$ cat src/rtl/run_det_pkg.sv
// Shared types for the run detector: FSM state encoding, detection modes,
// and the rule deciding whether a run's polarity is being watched.
package run_det_pkg;

  typedef enum logic [1:0] {
    IDLE = 2'b00,
    RUN0 = 2'b01,
    RUN1 = 2'b10
  } state_t;

  typedef enum logic [1:0] {
    MODE_ONES   = 2'b00,
    MODE_ZEROS  = 2'b01,
    MODE_EITHER = 2'b10,
    MODE_OFF    = 2'b11
  } mode_t;

  localparam int RUN_LEN_MIN = 2;
  localparam int RUN_LEN_MAX = 15;

  function automatic logic polarity_enabled(input mode_t m, input state_t s);
    logic en;
    case (m)
      MODE_ONES:   en = (s == RUN1);
      MODE_ZEROS:  en = (s == RUN0);
      MODE_EITHER: en = (s != IDLE);
      default:     en = 1'b0;
    endcase
    return en;
  endfunction

endpackage

$ cat src/rtl/sat_counter.sv
// Up-counter that sticks at all-ones instead of wrapping.
module sat_counter #(
  parameter int WIDTH = 8
) (
  input  logic             Clock,
  input  logic             Reset,
  input  logic             Inc,
  output logic [WIDTH-1:0] Q
);

  logic [WIDTH-1:0] q_reg;

  always_ff @(posedge Clock) begin
    if (Reset) begin
      q_reg <= '0;
    end else if (Inc && (q_reg != {WIDTH{1'b1}})) begin
      q_reg <= q_reg + WIDTH'(1);
    end
  end

  assign Q = q_reg;

endmodule

$ cat src/rtl/run_detector.sv
// Serial run detector: tracks the current run of identical bits and flags
// runs of RUN_LEN or more whose polarity the selected mode is watching.
module run_detector
  import run_det_pkg::*;
#(
  parameter int RUN_LEN = 4,
  parameter int CNT_W   = 8
) (
  input  logic             Clock,
  input  logic             Reset,
  input  logic             En,
  input  logic             W,
  input  logic [1:0]       Mode,
  output logic             Z,
  output logic [3:0]       RunCount,
  output logic [1:0]       State,
  output logic [CNT_W-1:0] MatchCount
);

  generate
    if (RUN_LEN < RUN_LEN_MIN || RUN_LEN > RUN_LEN_MAX) begin : g_bad_run_len
      $error("run_detector: RUN_LEN must be within 2..15");
    end
    if (CNT_W < 1 || CNT_W > 16) begin : g_bad_cnt_w
      $error("run_detector: CNT_W must be within 1..16");
    end
  endgenerate

  localparam logic [3:0] RUN_LEN_C = 4'(RUN_LEN);

  state_t     state_reg, state_next, sample_state;
  logic [3:0] run_cnt_reg, run_cnt_next;
  logic       z_reg, z_next;
  logic       match_inc;

  always_comb begin
    state_next   = state_reg;
    run_cnt_next = run_cnt_reg;
    z_next       = z_reg;
    sample_state = W ? RUN1 : RUN0;
    if (En) begin
      // IDLE never equals a RUN state, so the first sample lands in the restart branch.
      if (state_reg == sample_state) begin
        run_cnt_next = (run_cnt_reg >= RUN_LEN_C) ? RUN_LEN_C : run_cnt_reg + 4'd1;
      end else begin
        run_cnt_next = 4'd1;
      end
      state_next = sample_state;
      z_next     = (run_cnt_next == RUN_LEN_C) &&
                   polarity_enabled(mode_t'(Mode), sample_state);
    end
  end

  // A match is counted only on the rising edge of Z, so overlapping samples do not recount.
  assign match_inc = En && z_next && !z_reg;

  always_ff @(posedge Clock) begin
    if (Reset) begin
      state_reg   <= IDLE;
      run_cnt_reg <= 4'd0;
      z_reg       <= 1'b0;
    end else begin
      state_reg   <= state_next;
      run_cnt_reg <= run_cnt_next;
      z_reg       <= z_next;
    end
  end

  sat_counter #(
    .WIDTH(CNT_W)
  ) u_match_cnt (
    .Clock(Clock),
    .Reset(Reset),
    .Inc  (match_inc),
    .Q    (MatchCount)
  );

  assign Z        = z_reg;
  assign RunCount = run_cnt_reg;
  assign State    = state_reg;

endmodule

$ cat config.mk
export PLATFORM = asap7
export DESIGN_NAME = run_detector
export DESIGN_NICKNAME = d
export VERILOG_FILES = /design/src/rtl/run_det_pkg.sv /design/src/rtl/sat_counter.sv /design/src/rtl/run_detector.sv
export SDC_FILE = /design/constraint.sdc
export NUM_CORES = 1
export LEC_CHECK = 0
export ABC_AREA = 1
export BUFFER_PORTS_ARGS = -buffer_cell BUFx2_ASAP7_75t_R
export CAP_MARGIN = 20
export CORE_ASPECT_RATIO = 1.4
export CORE_UTILIZATION = 50
export CORNER = BC
export CTS_CLUSTER_DIAMETER = 40
export CTS_CLUSTER_SIZE = 14
export DETAILED_ROUTE_END_ITERATION = 12
export PLACE_DENSITY = 0.79
export SYNTH_ARGS = -nofsm -noshare
export SYNTH_HDL_FRONTEND = slang
export SYNTH_SLANG_ARGS = --single-unit
$ cat constraint.sdc
# times in ps, capacitances in fF
create_clock -name Clock -period 160 [get_ports Clock]
set_input_delay 0 -clock Clock [delete_from_list [all_inputs] [get_ports Clock]]
set_output_delay 0 -clock Clock [all_outputs]
set_load 2 [all_outputs]
==> After elaboration in Yosys (flattened, before gate mapping) <==
Index checks and enable logic that the tools add are counted.
{ "totals": {"output_inout_bits": 15, "inputBits": 6, "word_cells": 28, "reg_bits": 15} }
{ "classes": {"mux": 7, "n_addsub": 2, "n_lt_le_gt_ge": 1, "n_eq_ne": 7, "reduce_logical": 7} }
{ "ops": {"columns": ["op", "n"], "rows": [
  ["2-to-1 mux 4 bit", 3],
  ["adder 8 x 1 -> 8 bit (second input constant)", 1],
  ["inequality test 8 bit (second input constant)", 1],
  ["adder 4 x 1 -> 4 bit (second input constant)", 1],
  ["equality test 2 x 1 -> 1 bit (second input constant)", 2],
  ["equality test 2 bit (second input constant)", 2],
  ["equality test 4 x 3 -> 1 bit (second input constant)", 1],
  [">= comparator 4 x 3 -> 1 bit (second input constant)", 1],
  ["logical AND 1 bit", 4],
  ["case mux 1 bit (3 select lines)", 1],
  ["equality test 2 bit", 1],
  ["logical NOT 2 bit", 1],
  ["2-to-1 mux 1 bit", 2],
  ["2-to-1 mux 2 bit", 1],
  ["nonzero test 2 bit", 1],
  ["logical NOT 1 bit", 1]
]} }

==> Longest topological paths before layout <==
Gate-level depths: netlist (run 1).
{ "depth": {"depth_word": 10, "depth_mapped": 7, "ltp_nobuf": 7} }

==> Hierarchy <==
From an unflattened synthesis (run 1), not the netlist that was laid out.
{ "hier_totals": {"hier_cells": 109, "hier_area_um2": 13.545} }
{ "modules_own_cells": {"columns": ["mod", "cells_per_inst", "area_per_inst_um2", "seq_area_each_um2", "instances"], "rows": [
  ["sat_counter", 61, 7.392, 2.333, 1],
  ["run_detector", 48, 6.153, 1.750, 1]
]} }

==> Worst setup path after synthesis (run 1) <==
Ideal clock, no wire load.
{ "synth_path": {"path_type": "reg2reg", "startpoint": "register u_match_cnt.q_reg[0] (netlist: u_match_cnt.Q[0])", "endpoint": "register u_match_cnt.q_reg[0] (netlist: u_match_cnt.Q[0])", "slack_ps": 6.8, "stages_incl_launch_ff": 6, "required_time_ps": 148.4, "arrival_ps": 141.5, "setup_time_ps": 11.6, "path_buffers": 0, "period_less_slack_ps": 153.2, "cell_sequence": "DFFHQNx1 -> NOR2x2 -> NAND3x2 -> OAI21x1 -> OAI21x1 -> AOI21x1"} }
{ "synth_via": {"elab_chain_cells": 2, "elab_cells_between_ends": 3, "classes_between": "1 x add/sub; 1 x eq/ne; 1 x reduce/logical"} }
{ "synth_lines": {"columns": ["element", "line_no", "source"], "rows": [
  ["start, declared", "sat_counter.sv:11", "logic [WIDTH-1:0] q_reg;"],
  ["start signal, assigned", "sat_counter.sv:17", "q_reg <= q_reg + WIDTH'(1);"],
  ["parallel branches: the longest is 2 deep, another holds adder 8 x 1 -> 8 bit", null, null]
]} }
Several ways; the timed one is not identified.
A chain may end at the register's enable or synchronous reset.

==> Worst setup path after layout (run 1) <==
{ "layout_path": {"startpoint": "register state_reg[0] (netlist: State[0])", "endpoint": "register u_match_cnt.q_reg[3] (netlist: u_match_cnt.Q[3])"} }
{ "layout_via": {"elab_chain_cells": 9} }
{ "layout_lines": {"columns": ["element", "line_no", "source"], "rows": [
  ["start, declared", "run_detector.sv:31", "state_t state_reg, state_next, sample_state;"],
  ["start signal, assigned", "run_detector.sv:63", "state_reg <= state_next;"],
  ["equality test 2 bit", "run_detector.sv:43", "if (state_reg == sample_state) begin"],
  ["2-to-1 mux 4 bit", "run_detector.sv:43", null],
  ["2-to-1 mux 4 bit", "run_detector.sv:41", "if (En) begin"],
  ["equality test 4 x 3 -> 1 bit", "run_detector.sv:49", "z_next = (run_cnt_next == RUN_LEN_C) &&"],
  ["logical AND 1 bit", "run_detector.sv:49", null],
  ["2-to-1 mux 1 bit", "run_detector.sv:41", null],
  ["logical AND 1 bit (2 in series)", "run_detector.sv:55", "assign match_inc = En && z_next && !z_reg;"],
  ["logical AND 1 bit", "sat_counter.sv:16", "end else if (Inc && (q_reg != {WIDTH{1'b1}})) begin"]
]} }
Every way passes these cells. The select of a mux whose other input is x is not followed.

==> results.py, run 1 <==
metrics = {
    "outcome": {
        "status": "complete, no violations",
    },
    "setup_path": {
        "slowest_stage": "DFFHQNx1",
        "path_max_fanout": 7,
        "crit_end": "u_match_cnt.Q[3]",
        "worstReg2RegEnd": "u_match_cnt.Q[3]",
        "cp_cell_sequence": "INVx4 -> OAI21x1 -> NAND2x2 -> NOR2x2 -> NAND2x2 -> OAI21x1 -> AOI21x1",
        "critPathBufInv": 1,
        "critPathTopFamily": "flip-flops",
        "end_kind": "flip-flop",
        "max_stage_delay_ps": 49,
        "reg2reg_depth": 7,
        "crit_arrival_ps": 173,
        "path_class": "flip-flop to flip-flop",
        "crit_path_start_kind": "flip-flop",
        "cp.depth": 7,
        "setup.worst_path.start": "State[0]",
        "ff2ff_setup_slack_ps": 6,
        "required_ps": 179,
        "r2r_start": "State[0]",
    },
    "sta": {
        "max_freq_mhz": 6510,
        "hold_viol": 0,
        "worst_pin_slew_ps": 66.1,
        "fin_skew_ps": 2.15,
        "fin_crit_sh": 0.960,
        "rsz0062_at_grt": "no",
        "hold_slack_ps": 8.78,
        "maxSlewHeadroom": 0.794,
        "period_needed_ps": 154,
        "setup_viol": 0,
        "postLayoutSetupSlackWorst_ps": 6.42,
        "tns_ps": 0,
        "finalMaxSlewViolations": 0,
    },
    "cts": {
        "cts_tree": "done",
        "path_clk_slew_ps": 18,
        "clockBufferDepth": 2,
        "htreeDepth": 1,
        "root_buffer": "BUFx2",
        "clock-sinks": 14,
        "cts_made_buffers": 3,
        "insertion_delay_ps": 31,
    },
    "detailed_routing": {
        "routed-wl-m3_um": 117,
        "via_per_inst": 5.20,
        "num_vias": 942,
        "wl_per_cell_um": 1.25,
        "drt-initial-drc-count": 1,
        "firstDrtPassIters": 2,
        "wl_um": 226,
        "post-route-drc-count": 0,
        "m4_length_um": 16,
        "antenna_left": 0,
        "wl_m2_um": 81,
    },
    "yosys": {
        "async_reset_ff_frac": 0,
        "synthFlopType": "DFFHQNx1",
        "yosys_warnings": 1,
        "syn_inst": 103,
        "synthesis.area_um2": 13.7,
        "syn_avg_cell_area_um2": 0.133,
        "ys_ff_latch": 14,
        "yosysUniqueCellTypes": 25,
        "synth_fp_nets": 109,
        "seq_area_frac_synth": 0.297,
    },
    "die": {
        "io_pins": 21,
        "die_x_um": 6.43,
        "coreArea_um2": 26.0,
        "fp.dieH_um": 8.20,
        "fp.dieArea_um2": 52.8,
        "initial_core_util": 0.529,
        "rows": 22,
    },
    "min_path": {
        "min_path_type": "input port to flip-flop",
    },
    "placed_design": {
        "dp_cells": 168,
        "hpwl_um": 178,
        "io_buffers": 19,
        "place.gp.congestion": 0.502,
        "pre_cts_ws_ps": 0.662,
    },
    "pwr": {
        "power.total_uw": 242,
        "p_leak_nw": 11.2,
        "powerDensity_nw_per_um2": 13700,
        "ir_worst_vdd_mv": 6.05,
    },
    "finish": {
        "drive_above_1_share": 0.445,
        "area_delta_synth_final_pct": 28.7,
        "diodes": 0,
        "nets": 145,
        "nFillCells": 152,
        "final_cells": 181,
    },
    "global_route": {
        "grt_max_degree": 12,
        "grt_pass1_vias": 925,
        "grt_use_total": 0.0569,
        "grt_first_pass_wirelength_um": 377,
        "grt_remaining_overflow": 0,
    },
    "run": {
        "drv_cap": 0,
    },
}
kinds of logic (layout without fill, tap and decap cells):
kind of cell              after synthesis  count (layout)  synth area share
xor gates and xnor gates                8               8            0.0933
buffers and inverters                  22              56            0.0912
and+or+nand+nor                        30              30             0.286
DFF                                    14              14             0.297
other                                   1               1           0.00318
AOI/OAI and AO/OA                      28              28             0.229
per-stage QoR:
| step | area [µm²] | utilization |
|---|---|---|
| finish | 17.7 | 0.681 |
| detailed placement | 16.6 | 0.637 |
| global route | 17.7 | 0.681 |
| global placement | 16.6 | 0.637 |
| floorplan | 13.7 | - |
| CTS | 17.1 | 0.660 |
worst min-delay path, delay by kind of cell:
| kind | cells | cell delay [ps] |
|---|---|---|
| compound gates | 1 | 8 |
| simple gates | 1 | 10 |
| buf+inv | 3 | 34 |
Yosys cell counts (2+ instances only):
library cell	n	area [µm²]
AO21x1	3	0.262
XOR2x2	7	1.12
NOR2x1	7	0.612
INVx2	3	0.175
OAI21x1	11	1.28
BUFx2	2	0.146
NAND3x1	9	1.44
DFFHQNx1	14	4.08
NAND2x2	3	0.437
OA21x2	2	0.204
INVx1	14	0.612
NAND2x1	5	0.437
AOI21x1	11	1.28
cell usage in the layout, fill, tap and decap left out:
cell,instances
AND4x1,1
BUFx3,10
OAI21x1,11
INVx4,1
INVx1,14
INVx2,3
AND3x1,1
TIELOx1,1
NOR3x2,1
DFFHQNx1,14
OA211x2,1
NOR2x2,2
AOI21x1,11
NOR2x1,6
NAND3x1,9
NAND2x1,5
XOR2x2,7
BUFx2,27
BUFx6f,1
AND2x2,1
NAND2x2,3
AO21x1,3
XNOR2x2,1
NAND3x2,1
OA21x2,2
how the worst min path moves through the flow:
stage / start / endpoint / slack [ps] / cells past startpoint
2_1_floorplan: Reset / RunCount[1] / 8 / 2
6_report: W / State[0] / 9 / 5
3_3_place_gp: Reset / State[0] / 24 / 2
5_1_grt: W / State[0] / 8 / 5
3_5_place_dp: Reset / State[0] / 24 / 2
4_1_cts: W / State[0] / 7 / 5
per-layer routing:
layer	track usage	part of all wire	up-vias
M7	0	0	-
M6	0	0	0
M5	0.0303	0.044	0
M3	0.117	0.52	41
M4	0.0197	0.071	11
M1	-	-	394
M2	0.110	0.36	496
cell type report:
class / count / area [µm²] / share of cell area
Tie cell: 1 / 0.0437 / 0.00247
Multi-Input combinational cell: 66 / 8.43 / 0.476
Clock buffer: 3 / 0.219 / 0.0124
Timing Repair Buffer: 35 / 2.77 / 0.157
Tap cell: 44 / 1.28 / 0.0725
Inverter: 18 / 0.875 / 0.0494
Sequential cell: 14 / 4.08 / 0.231
power breakdown:
part	internal (mW)	total (mW)	switching [mW]
Combinational	0.0172	0.0391	0.0219
Sequential	0.134	0.137	0.00270
Clock	0.0255	0.0658	0.0403
state kept, by name, summed over array words and instances (netlist names):
register and cells:
u_match_cnt.Q 8, Z 1, RunCount 3, State 2
timing repair:
| item | 4_1_cts | 5_1_grt |
|---|---|---|
| setup buffers | 0 | 5 |
| setup endpoints to repair | 0 | 7 |
| hold endpoints to repair | 12 | 0 |
| hold buffers | 5 | 0 |
| resized for setup | 0 | 1 |
No activity file was read; power rests on OpenSTA's default activity.
==> run 2: changes to the inputs <==
CORE_UTILIZATION = 30   (was 50)
PLACE_DENSITY = 0.55   (was 0.79)
SETUP_SLACK_MARGIN = 20.0   (was unset)
==> run 2 against run 1 <==
  * Die area up 46%
  * Highest routed layer unchanged
  * Via count up 2.8%
  * Global-route usage down 1.3 points
  * Utilization down 26 points
  * Critical endpoint unchanged
  * Hold slack worse by 4.3 ps
  * Sequential share of layout area down 1.1 points
  * Clock power up 31%
  * Fmax up 1.9%
  * Sequential power about the same
  * Final area up 5.3%
==> results.py, run 2 (synthesis gave the netlist of run 1 again) <==
metrics = {
    "cts": {
        "root_buffer": "BUFx2",
        "cts_made_buffers": 3,
        "clock-sinks": 14,
        "clockBufferDepth": 2,
        "insertion_delay_ps": 31,
        "htreeDepth": 1,
        "path_clk_slew_ps": 20,
        "cts_resized": 0,
        "cts_tree": "done",
    },
    "sta": {
        "hold_slack_ps": 4.49,
        "rsz0062_at_grt": "yes",
        "period_needed_ps": 151,
        "finalMaxSlewViolations": 0,
        "postLayoutSetupSlackWorst_ps": 9.35,
        "hold_viol": 0,
        "fin_crit_sh": 0.942,
        "max_freq_mhz": 6640,
        "maxSlewHeadroom": 0.790,
        "worst_pin_slew_ps": 67.2,
        "setup_viol": 0,
        "fin_skew_ps": 1.93,
    },
    "placed_design": {
        "place.gp.congestion": 0.477,
        "pre_cts_ws_ps": -4.46,
        "io_buffers": 19,
        "hpwl_um": 193,
        "postPlaceCellArea_um2": 17.1,
    },
    "setup_path": {
        "cp_cell_sequence": "INVx4 -> OAI21x1 -> NAND2x2 -> NOR2x2 -> NAND2x2 -> OAI21x1 -> AOI21x1",
        "crit_path_start_kind": "flip-flop",
        "r2r_start": "State[0]",
        "required_ps": 182,
        "setup.worst_path.start": "State[0]",
        "max_stage_delay_ps": 49,
        "crit_arrival_ps": 173,
        "path_class": "flip-flop to flip-flop",
        "end_kind": "flip-flop",
        "path_max_fanout": 7,
        "slowest_stage": "DFFHQNx1",
    },
    "finish": {
        "area_delta_synth_final_pct": 35.5,
        "diodes": 0,
        "drive_above_1_share": 0.479,
        "final_common_cell": "BUFx2",
        "final_cell_area_um2": 18.6,
        "nFillCells": 247,
        "largest_register_ff_count": 8,
        "nets": 149,
        "layout_common_cells": "BUFx2, INVx1, DFFHQNx1, BUFx3",
    },
    "detailed_routing": {
        "post-route-drc-count": 0,
        "wl_m2_um": 95,
        "firstDrtPassIters": 2,
        "antenna_left": 0,
        "routed-wl-m3_um": 135,
        "wl_um": 253,
        "num_vias": 968,
        "via_per_inst": 4.84,
        "wl_per_cell_um": 1.27,
        "drt-initial-drc-count": 17,
        "m4_length_um": 12,
    },
    "pwr": {
        "p_leak_nw": 11.9,
        "power.total_uw": 264,
        "ir_worst_vdd_mv": 5.71,
        "powerDensity_nw_per_um2": 14200,
    },
    "global_route": {
        "grt_remaining_overflow": 0,
        "grt_first_pass_wirelength_um": 430,
        "grt_max_degree": 10,
        "grt_use_total": 0.0442,
        "grt_pass1_vias": 997,
    },
    "outcome": {
        "status": "complete, no violations",
    },
    "run": {
        "drv_cap": 0,
    },
    "min_path": {
        "min_from": "Reset",
        "min_path_type": "input port to flip-flop",
    },
    "die": {
        "rows": 29,
        "coreArea_um2": 44.4,
        "io_pins": 21,
        "fp.dieH_um": 10.0,
        "die_x_um": 7.72,
        "fp.dieArea_um2": 77.3,
        "initial_core_util": 0.310,
    },
}
-- run 2: repair_timing --
action                                 CTS  global route
setup endpoints to repair                8            11
pin swaps                                4             2
endpoints found under the hold margin   12             0
setup buffers                            7             1
hold buffers                             6             0
-- run 2: cell type report --
| type | instances | area [µm²] | share of cell area |
|---|---|---|---|
| inverter | 18 | 0.875 | 0.0469 |
| tie | 1 | 0.0437 | 0.00235 |
| tap | 58 | 1.69 | 0.0908 |
| clock buffer | 4 | 0.335 | 0.0180 |
| timing repair buffer | 39 | 3.11 | 0.167 |
| sequential | 14 | 4.10 | 0.220 |
| multi-input combinational | 66 | 8.49 | 0.455 |
-- run 2: layer usage --
layer / GRT usage / share of wire
M3: 0.0916 / 0.53
M2: 0.0902 / 0.38
M6: 0 / 0
M4: 0.0146 / 0.047
M7: 0 / 0
M5: 0.0177 / 0.036
-- run 2: metrics by stage --
stage          TNS [ps]   util  cells
6_report              0  0.420    200
5_1_grt               0  0.420    200
4_1_cts               0  0.418    199
3_5_place_dp      -23.3  0.385    182
3_3_place_gp      -12.5  0.385    182
2_1_floorplan         0      -    103
-- run 2: worst paths after layout --
path                           end  slack, ps  cells after the start
setup / recovery  u_match_cnt.Q[3]          9                      7
hold / removal    u_match_cnt.Q[5]          4                      4
setup reg to reg  u_match_cnt.Q[3]          9                      7
hold reg to reg   u_match_cnt.Q[7]         40                      1
-- run 2: where the power goes --
group	leakage, nW	total (mW)	internal [mW]	switching (mW)
logic	9.35	0.0408	0.0182	0.0226
registers	2.34	0.137	0.134	0.00274
clock network	0.217	0.0864	0.0404	0.0461
-- run 2: critical path, delay by kind of cell (launching register included) --
family                 cells  cell delay, ps
AOI/OAI and AO/OA          3              32
buffers and inverters      1               9
DFF                        1              49
and+or+nand+nor            3              48
==> run 3: changes to the inputs <==
CORE_ASPECT_RATIO = unset   (was 1.4)
CTS_CLUSTER_DIAMETER = unset   (was 40)
==> run 3 against run 2 <==
  * Setup slack worse by 3.3 ps
  * Flip-flop and latch count unchanged
  * Cell count down 6.5%
  * Critical path depth unchanged
  * Wire length down 2.0%
  * Die area down 0.50%
  * Sequential share of layout area up 0.36 points
  * Register-to-register slack worse by 3 ps
  * Critical path type unchanged
  * Critical endpoint is now u_match_cnt.Q[5]
  * Largest cell class unchanged
==> results.py, run 3 (synthesis gave the netlist of run 1 again) <==
metrics = {
    "outcome": {
        "status": "complete, no violations",
    },
    "detailed_routing": {
        "drt-initial-drc-count": 2,
        "post-route-drc-count": 0,
        "num_vias": 950,
        "m4_length_um": 8,
        "wl_m2_um": 95,
        "top_layer": "M5",
        "firstDrtPassIters": 2,
        "routed-wl-m3_um": 123,
        "wl_per_cell_um": 1.33,
        "antenna_left": 0,
        "wl_um": 248,
        "via_per_inst": 5.08,
    },
    "cts": {
        "clockBufferDepth": 2,
        "htreeDepth": 1,
        "root_buffer": "BUFx2",
        "path_clk_slew_ps": 20,
        "cts_tree": "done",
        "clock-sinks": 14,
        "cts_made_buffers": 3,
        "insertion_delay_ps": 31,
    },
    "setup_path": {
        "crit_arrival_ps": 174,
        "critPathTopFamily": "flip-flops",
        "crit_path_start_kind": "flip-flop",
        "end_kind": "flip-flop",
        "required_ps": 180,
        "max_stage_delay_ps": 52,
        "slowest_stage": "DFFHQNx2",
        "cp_cell_sequence": "INVx4 -> OAI21x1 -> NAND2x2 -> NOR2x2 -> NAND2x2 -> OAI21x1 -> AOI21x1",
        "critPathBufInv": 1,
        "path_max_fanout": 7,
        "path_class": "flip-flop to flip-flop",
    },
    "finish": {
        "nets": 146,
        "drive_above_1_share": 0.482,
        "final_cell_area_um2": 18.4,
        "multi_input_area_um2": 8.91,
        "layout_common_cells": "BUFx2, INVx1, DFFHQNx1",
        "final_common_cell": "BUFx2",
        "fin_util": 0.424,
        "seq_area_um2": 4.11,
        "diodes": 0,
        "final_cells": 187,
        "nFillCells": 222,
        "area_delta_synth_final_pct": 33.8,
        "largest_register_ff_count": 8,
    },
    "pwr": {
        "powerDensity_nw_per_um2": 14000,
        "clockPowerShare": 0.303,
        "ir_worst_vdd_mv": 2.88,
        "intPower_uw": 185,
        "p_leak_nw": 11.7,
        "switching_share": 0.279,
        "power_frac_comb": 0.163,
        "seqPwrFrac": 0.534,
        "p_sw_uw": 71.7,
    },
    "sta": {
        "fin_crit_sh": 0.962,
        "tns_ps": 0,
        "rsz0062_at_grt": "yes",
        "max_freq_mhz": 6500,
        "worst_pin_slew_ps": 67.6,
        "hold_viol": 0,
        "period_needed_ps": 154,
        "postLayoutSetupSlackWorst_ps": 6.09,
        "setup_viol": 0,
        "fin_skew_ps": 2.20,
        "maxSlewHeadroom": 0.789,
        "finalMaxSlewViolations": 0,
    },
    "die": {
        "initial_core_util": 0.317,
        "io_pins": 21,
        "rows": 24,
        "die_x_um": 8.77,
        "coreArea_um2": 43.4,
        "fp.dieArea_um2": 76.9,
        "fp.dieH_um": 8.77,
    },
    "global_route": {
        "grt_first_pass_wirelength_um": 405,
        "grt_use_total": 0.0420,
        "grt_pass1_vias": 971,
        "grt_remaining_overflow": 0,
        "grt_max_degree": 11,
    },
    "placed_design": {
        "dp_cells": 173,
        "postPlaceCellArea_um2": 16.9,
        "io_buffers": 19,
        "hpwl_um": 186,
        "place.gp.congestion": 0.476,
        "pre_cts_ws_ps": -0.448,
    },
    "run": {
        "drv_cap": 0,
    },
    "min_path": {
        "min_path_type": "input port to flip-flop",
    },
}
[run 3: final cells by class]
type	instances	share of cell area
Tap cell	48	0.0761
Tie cell	1	0.00238
Sequential cell	14	0.223
Clock buffer	4	0.0158
Timing Repair Buffer	35	0.151
Inverter	18	0.0475
Multi-Input combinational cell	67	0.484
[run 3: path summary, 6_finish.rpt]
kind / startpoint / endpoint / slack (ps) / cells past startpoint
setup / recovery: State[0] / u_match_cnt.Q[5] / 6 / 7
setup reg to reg: State[0] / u_match_cnt.Q[5] / 6 / 7
hold / removal: Reset / RunCount[1] / 0.9 / 4
hold reg to reg: u_match_cnt.Q[7] / u_match_cnt.Q[7] / 40 / 1
[run 3: worst min-delay path, stage by stage]
cell and delay, ps:
BUFx2 10, BUFx2 13, INVx1 9, AND4x1 14
[run 3: power groups by stage]
stage	Clock [mW]	Combinational, mW	Sequential, mW
2_1_floorplan	0	0.0279	0.142
3_3_place_gp	0	0.0344	0.142
3_5_place_dp	0	0.0344	0.142
4_1_cts	0.0795	0.0386	0.137
5_1_grt	0.0822	0.0440	0.137
6_report	0.0779	0.0419	0.137
[run 3: routing by layer]
metal  track usage  vias to the layer above
M1               -                      397
M2          0.0800                      507
M3          0.0841                       27
M4         0.00804                       19
M5          0.0337                        0
M6               0                        0
M7               0                        -
[run 3: through the flow]
| stage | power, mW | hold WS (ps) |
|---|---|---|
| finish | 0.257 | 0.937 |
| global route | 0.263 | 1.77 |
| CTS | 0.255 | 0.0743 |
| detailed placement | 0.176 | 24.5 |
| global placement | 0.176 | 24.5 |
| floorplan | 0.170 | 8.38 |
[run 3: what timing repair did]
item                                    4_1_cts  5_1_grt
endpoints found under the setup margin        9       10
hold buffers                                  5        0
cloned                                        0        1
pin swaps                                     3        3
resized for setup                             0        3
hold endpoints to repair                     12        0
setup buffers                                 2        2
